### src/rtl/proc_bus_pkg.sv
// Shared constants for the proc2 bus responder: region codes, timer register
// indices and the registered read-select encoding.
package proc_bus_pkg;

  localparam logic [3:0] REG_RAM = 4'h0;
  localparam logic [3:0] REG_LED = 4'h1;
  localparam logic [3:0] REG_SW  = 4'h3;
  localparam logic [3:0] REG_TMR = 4'h4;

  localparam logic [1:0] TMR_COUNT  = 2'd0;
  localparam logic [1:0] TMR_STATUS = 2'd1;
  localparam logic [1:0] TMR_CTRL   = 2'd2;

  typedef enum logic [2:0] {
    SelNone,
    SelRam,
    SelLed,
    SelSw,
    SelTmr
  } sel_e;

  function automatic sel_e decode_region(input logic [3:0] region);
    sel_e sel;
    case (region)
      REG_RAM: sel = SelRam;
      REG_LED: sel = SelLed;
      REG_SW:  sel = SelSw;
      REG_TMR: sel = SelTmr;
      default: sel = SelNone;
    endcase
    return sel;
  endfunction

endpackage

### src/rtl/bus_timer.sv
// 16-bit reload down-counter with a sticky expired flag that is cleared by a
// STATUS read; a new expiry on the clearing edge takes priority.
module bus_timer (
  input  logic        i_clk,
  input  logic        i_rst_n,
  input  logic        i_wr_count,
  input  logic        i_wr_ctrl,
  input  logic [15:0] i_wdata,
  input  logic        i_clr_expired,
  output logic [15:0] o_count,
  output logic        o_enable,
  output logic        o_expired
);

  logic [15:0] r_count, r_reload;
  logic        r_enable, r_expired;
  logic [15:0] w_count_d, w_reload_d;
  logic        w_enable_d, w_expired_d, w_expire;

  always_comb begin
    w_expire    = r_enable && (r_count == 16'd1);
    w_count_d   = r_count;
    w_reload_d  = r_reload;
    w_enable_d  = r_enable;
    w_expired_d = r_expired;
    // A COUNT write overrides both reload and decrement on the same edge.
    if (i_wr_count) begin
      w_count_d  = i_wdata;
      w_reload_d = i_wdata;
    end else if (w_expire) begin
      w_count_d = r_reload;
    end else if (r_enable && (r_count != 16'd0)) begin
      w_count_d = r_count - 16'd1;
    end
    if (i_wr_ctrl) begin
      w_enable_d = i_wdata[0];
    end
    if (w_expire) begin
      w_expired_d = 1'b1;
    end else if (i_clr_expired) begin
      w_expired_d = 1'b0;
    end
  end

  always_ff @(posedge i_clk or negedge i_rst_n) begin
    if (!i_rst_n) begin
      r_count   <= 16'd0;
      r_reload  <= 16'd0;
      r_enable  <= 1'b0;
      r_expired <= 1'b0;
    end else begin
      r_count   <= w_count_d;
      r_reload  <= w_reload_d;
      r_enable  <= w_enable_d;
      r_expired <= w_expired_d;
    end
  end

  assign o_count   = r_count;
  assign o_enable  = r_enable;
  assign o_expired = r_expired;

endmodule

### src/rtl/proc_bus_responder.sv
// proc2 data-bus responder: decodes RAM, LED, switch and timer regions and
// returns read data on o_din one clock after the address.
module proc_bus_responder
  import proc_bus_pkg::*;
#(
  parameter int unsigned RAM_AW = 8,
  parameter int unsigned LED_W  = 10,
  parameter int unsigned SW_W   = 10
) (
  input  logic             i_clk,
  input  logic             i_rst_n,
  input  logic [15:0]      i_addr,
  input  logic [15:0]      i_dout,
  input  logic             i_w,
  output logic [15:0]      o_din,
  input  logic [SW_W-1:0]  i_sw,
  output logic [LED_W-1:0] o_ledr,
  output logic             o_irq
);

  localparam int unsigned RAM_DEPTH = 2 ** RAM_AW;

  sel_e              w_sel;
  logic [1:0]        w_tsub;
  logic [RAM_AW-1:0] w_ram_idx;
  logic              w_ram_we, w_led_we, w_tmr_wr_count, w_tmr_wr_ctrl, w_tmr_clr;
  logic [15:0]       w_tmr_count, w_tmr_rdata;
  logic              w_tmr_enable, w_tmr_expired;
  logic              w_unused;

  sel_e              r_sel;
  logic [15:0]       r_tmr_q;
  logic [15:0]       r_ram_q;
  logic [LED_W-1:0]  r_ledr;
  logic [SW_W-1:0]   r_sw_meta, r_sw_sync;
  logic [15:0]       r_mem [RAM_DEPTH];

  assign w_sel     = decode_region(i_addr[15:12]);
  assign w_tsub    = i_addr[1:0];
  assign w_ram_idx = i_addr[RAM_AW-1:0];
  assign w_unused  = ^i_addr[11:RAM_AW];

  assign w_ram_we       = i_w && (w_sel == SelRam);
  assign w_led_we       = i_w && (w_sel == SelLed);
  assign w_tmr_wr_count = i_w && (w_sel == SelTmr) && (w_tsub == TMR_COUNT);
  assign w_tmr_wr_ctrl  = i_w && (w_sel == SelTmr) && (w_tsub == TMR_CTRL);
  // Any access to STATUS is a read, so it clears regardless of W.
  assign w_tmr_clr      = (w_sel == SelTmr) && (w_tsub == TMR_STATUS);

  bus_timer u_timer (
    .i_clk         (i_clk),
    .i_rst_n       (i_rst_n),
    .i_wr_count    (w_tmr_wr_count),
    .i_wr_ctrl     (w_tmr_wr_ctrl),
    .i_wdata       (i_dout),
    .i_clr_expired (w_tmr_clr),
    .o_count       (w_tmr_count),
    .o_enable      (w_tmr_enable),
    .o_expired     (w_tmr_expired)
  );

  always_comb begin
    w_tmr_rdata = 16'h0000;
    case (w_tsub)
      TMR_COUNT:  w_tmr_rdata = w_tmr_count;
      TMR_STATUS: w_tmr_rdata = {15'd0, w_tmr_expired};
      TMR_CTRL:   w_tmr_rdata = {15'd0, w_tmr_enable};
      default:    w_tmr_rdata = 16'h0000;
    endcase
  end

  // Read-first single-port RAM; contents are deliberately not reset.
  always_ff @(posedge i_clk) begin
    if (w_ram_we) begin
      r_mem[w_ram_idx] <= i_dout;
    end
    r_ram_q <= r_mem[w_ram_idx];
  end

  always_ff @(posedge i_clk or negedge i_rst_n) begin
    if (!i_rst_n) begin
      r_sel     <= SelNone;
      r_tmr_q   <= 16'h0000;
      r_ledr    <= '0;
      r_sw_meta <= '0;
      r_sw_sync <= '0;
    end else begin
      r_sel     <= w_sel;
      r_tmr_q   <= w_tmr_rdata;
      r_sw_meta <= i_sw;
      r_sw_sync <= r_sw_meta;
      if (w_led_we) begin
        r_ledr <= i_dout[LED_W-1:0];
      end
    end
  end

  always_comb begin
    o_din = 16'h0000;
    case (r_sel)
      SelRam:  o_din = r_ram_q;
      SelLed:  o_din = 16'(r_ledr);
      SelSw:   o_din = 16'(r_sw_sync);
      SelTmr:  o_din = r_tmr_q;
      default: o_din = 16'h0000;
    endcase
  end

  assign o_ledr = r_ledr;
  assign o_irq  = w_tmr_expired;

endmodule

### config.mk
export PLATFORM = ihp-sg13g2
export DESIGN_NAME = proc_bus_responder
export DESIGN_NICKNAME = d
export VERILOG_FILES = /design/src/rtl/proc_bus_pkg.sv /design/src/rtl/bus_timer.sv /design/src/rtl/proc_bus_responder.sv
export SDC_FILE = /design/constraint.sdc
export NUM_CORES = 2
export LEC_CHECK = 0
export BUFFER_PORTS_ARGS = -buffer_cell sg13g2_buf_2
export CAP_MARGIN = 20
export CORE_ASPECT_RATIO = 1.75
export CORE_MARGIN = 20
export CORE_UTILIZATION = 36
export CTS_BUF_LIST = sg13g2_buf_4 sg13g2_buf_8
export DETAILED_ROUTE_END_ITERATION = 7
export PLACE_DENSITY = 0.59
export REMOVE_ABC_BUFFERS = 1
export SYNTH_ARGS = -nofsm -noshare
export SYNTH_HDL_FRONTEND = slang
export SYNTH_SLANG_ARGS = --single-unit
### constraint.sdc
create_clock -name i_clk -period 1.8 [get_ports i_clk]
set_input_delay 0.09 -clock i_clk [delete_from_list [all_inputs] [get_ports i_clk]]
set_output_delay 0.09 -clock i_clk [all_outputs]
set_load 0.03 [all_outputs]
==> flow_summary.json <==
{
  "status": "finished with violations",
  "violations": "fanout limit, setup timing",
  "tapCellCount": 0,
  "ctsHtreeMaxLevel": 7,
  "grt_pass1_wl_um": 1270000,
  "drv_fanout": 6,
  "power_density_nw_per_um2": 440,
  "path_common_cell": "buf_2",
  "synth_cell_type_count": 39,
  "nets": 19500,
  "gr-total-overflow": 0,
  "maxCapViolations": 0,
  "clk_pin_slew_ps": 40,
  "power_frac_clock_pct": 28.9,
  "ys_warn_count": 1,
  "grt_use_metal4_pct": 0.936,
  "fin_ws_ps": -228,
  "cp_data_arrival_time_ps": 2570,
  "syn_inst": 12600,
  "critPathBufInv": 5,
  "grt_max_degree": 17,
  "post_drt_wl_per_cell_um": 48.1,
  "setup_viol": 38,
  "ir_drop_v": 0.00736,
  "grt_pass1_vias": 129000,
  "cp_top_family": "simple AND/OR/NAND/NOR gates",
  "p_leak_nw": 37900,
  "busiest_layer": "Metal2",
  "worstHoldPathType": "input port to register",
  "avgSynthCellArea_um2": 28.5,
  "drt-pass1-iter-count": 5,
  "fp-row-count": 348,
  "path_class": "input port to register",
  "ys_seq_elements": 4195,
  "cts_sinks": 4195,
  "p_int_mw": 161,
  "fill_cells": 55300,
  "crit_required_ps": 2350,
  "cp-start-kind": "input port",
  "fmax_ghz": 0.493,
  "dp_hpwl_um": 743000,
  "synth_top_area_cell": "dfrbpq_1",
  "io_pins": 72,
  "pwr-share-seq_pct": 66.1,
  "cts_buffer_depth": 5,
  "die_w_um": 794,
  "critPathMaxFanout": 5,
  "slowest_delay_ps": 410,
  "layout-drive-gt1-share_pct": 15.4,
  "worstPathCellList": "dlygate4sd3_1, buf_2, buf_2, nand2b_1, buf_2, nor2_1, buf_1, nand3_1, nand4_1, or3_1",
  "fin_crit_ps": 2030,
  "worstMarginPinSlew_ps": 525,
  "cts_buffers": 723,
  "netlist_area_um2": 358000,
  "ant_nets": 0,
  "place.gp.congestion": 0.511,
  "fin_crit_sh_pct": 113,
  "use_metal3_pct": 15.0,
  "postLayoutCellArea_um2": 438000,
  "initial_core_util_pct": 36.1,
  "via_per_inst": 6.44,
  "place_ws_ps": -1360,
  "grtUsagemetal2_pct": 28.8,
  "cts_tree": "built",
  "grt_usage_pct": 10.9,
  "p_sw_mw": 30.9,
  "die_h_um": 1360,
  "comb_power_share_pct": 4.9,
  "fin_skew_ps": 44.9,
  "clk_latency_ps": 670,
  "synthTopCellsByArea": "dfrbpq_1 57%, mux2_1 22%, mux4_1 10%",
  "switching_share_pct": 16.1,
  "endpoint_kind": "register",
  "drc_errors": 0,
  "hold_viol": 0,
  "syn_to_final_growth_pct": 22.1,
  "root_buffer": "buf_8",
  "yosysTopAreaCellShare_pct": 57.4,
  "antenna_found_initial": 68,
  "num_vias": 126000,
  "portBuffers": 67,
  "core_region_area_um2": 991000,
  "die-area_um2": 1080000,
  "drt_iter0_drc": 9541,
  "cp_slowest_cell": "dlygate4sd3_1",
  "drv_slew": 0,
  "drt-total-wl_um": 938000,
  "grt_setup_unrepaired": "true",
  "synth-seq-area-share_pct": 57.4,
  "dpl_cell_area_um2": 418000,
  "relSlewSlack_pct": 79.1
}
cell type report:
type	instances	area [µm²]	area share [%]
tie cells	4112	29800	6.82
repair buffers	3566	54900	12.6
clock inverters	4	39.9	0.00912
multi-input cells	6841	130000	29.6
inverters	29	171	0.0390
clock buffers	737	17400	3.97
diodes	21	114	0.0261
flip-flops and latches	4195	206000	47.0
flip-flops by register name (all words and copies together) (netlist names):
name / flops
o_ledr: 10
r_mem: 4096
r_ram_q: 16
r_sel: 3
r_sw_meta: 10
r_sw_sync: 10
r_tmr_q: 16
u_timer.o_count: 16
u_timer.o_enable: 1
u_timer.o_expired: 1
u_timer.r_reload: 16
Yosys cell counts:
master	count
nand2b_2	2
and4_1	5
nor2b_2	2
buf_16	33
inv_4	2
a21oi_1	74
nor2_2	18
nor4_2	5
buf_8	497
a221oi_1	32
and3_1	14
nand3b_1	5
nand2b_1	38
or3_1	10
nor2b_1	24
mux4_1	973
nor4_1	9
xnor2_1	1
or2_1	11
nor2_1	299
nand2_2	12
and2_1	45
a21o_1	11
dfrbpq_1	4195
inv_1	26
or4_1	9
tiehi	1
o21ai_1	102
nand2_1	282
buf_1	518
buf_4	366
mux2_1	4255
buf_2	108
nand3_1	69
inv_2	1
nand4_1	116
a22oi_1	403
nor3_2	1
nor3_1	14
worst register-to-register path, stage by stage (launching register included):
cell	delay, ps
dfrbpq_1	190
mux4_1	220
mux2_2	180
nand2_2	40
o21ai_1	230
buf_4	160
a22oi_1	190
nand4_1	430
or3_1	230
routing by layer:
layer,share of wire [%],routed length (µm)
Metal4,6.2,58500
Metal5,0.097,907
Metal3,38,356000
Metal2,56,522000
kinds of logic (layout without fill, tap and decap cells):
group                  count (synthesis)  in the layout  synth area share (%)
AO/OA/AOI/OAI                        622            622                  1.83
XOR/XNOR                               1              1               0.00405
buffers and inverters               1551           4336                  6.54
flip-flops                          4195           4195                  57.4
multiplexers                        5228           5228                  31.9
other                                  1           4133               0.00203
AND/OR/NAND/NOR                      990            990                  2.37
power groups by stage:
stage	clock, mW	sequential, mW	combinational [mW]
floorplan	0	128	3.81
global placement	0	129	9.19
detailed placement	0	129	9.21
CTS	55.6	127	9.33
global route	59.1	127	10.1
finish	55.6	127	9.46
stage by stage:
step	instances	utilization (%)	setup TNS, ps	hold slack [ps]	total power, mW
finish	19500	44.1	-1320	146	192
global route	19500	44.1	-1140	2.21	196
CTS	19500	44.1	-355	0.489	192
detailed placement	18700	42.2	-2220450	182	138
global placement	18700	42.2	-2217430	182	138
floorplan	15200	-	-4145190	122	132
layout by cell type (no fill, tap or decap), types with 5 or more instances in the layout:
cell / count
a22oi_1: 403
nor2_1: 295
nor2b_2: 6
dlygate4sd3_1: 59
nand3b_1: 5
and4_1: 5
buf_16: 286
inv_1: 28
nor4_2: 10
or4_1: 9
nand3_1: 69
nor2b_1: 20
antennanp: 21
nand2_1: 269
buf_2: 665
nand2b_1: 38
or3_1: 10
dfrbpq_1: 4185
nand2_2: 25
a21o_1: 11
mux2_1: 4251
nor2_2: 22
buf_1: 1324
and3_1: 14
buf_4: 409
dfrbpq_2: 10
a221oi_1: 32
buf_8: 1560
or2_1: 11
nand4_1: 116
and2_1: 45
o21ai_1: 102
tiehi: 4112
a21oi_1: 72
nor3_1: 14
mux4_1: 973
final timing paths:
check,start,slack [ps],cells past startpoint,to
worst min register to register,r_sw_meta[1]$_DFF_PN0_,200,0,r_sw_sync[1]$_DFF_PN0_
max in group asynchronous,i_rst_n,870,5,r_sw_sync[6]$_DFF_PN0_
min in group asynchronous,i_rst_n,590,4,r_tmr_q[9]$_DFF_PN0_
worst max register to register,r_mem[223][11]$_DFFE_PP_,-140,8,r_ram_q[11]$_DFF_P_
worst max-delay path,i_addr[6],-230,10,r_ram_q[11]$_DFF_P_
worst min-delay path,i_addr[5],150,7,r_ram_q[3]$_DFF_P_
what timing repair did:
action	4_1_cts	5_1_grt
gates cloned	0	0
setup endpoints to repair	32	30
setup buffers	7	16
gates resized for setup	49	38
pin swaps	17	30
hold buffers	56	3
endpoints found under the hold margin	551	3
(Power assumes the default switching activity.)
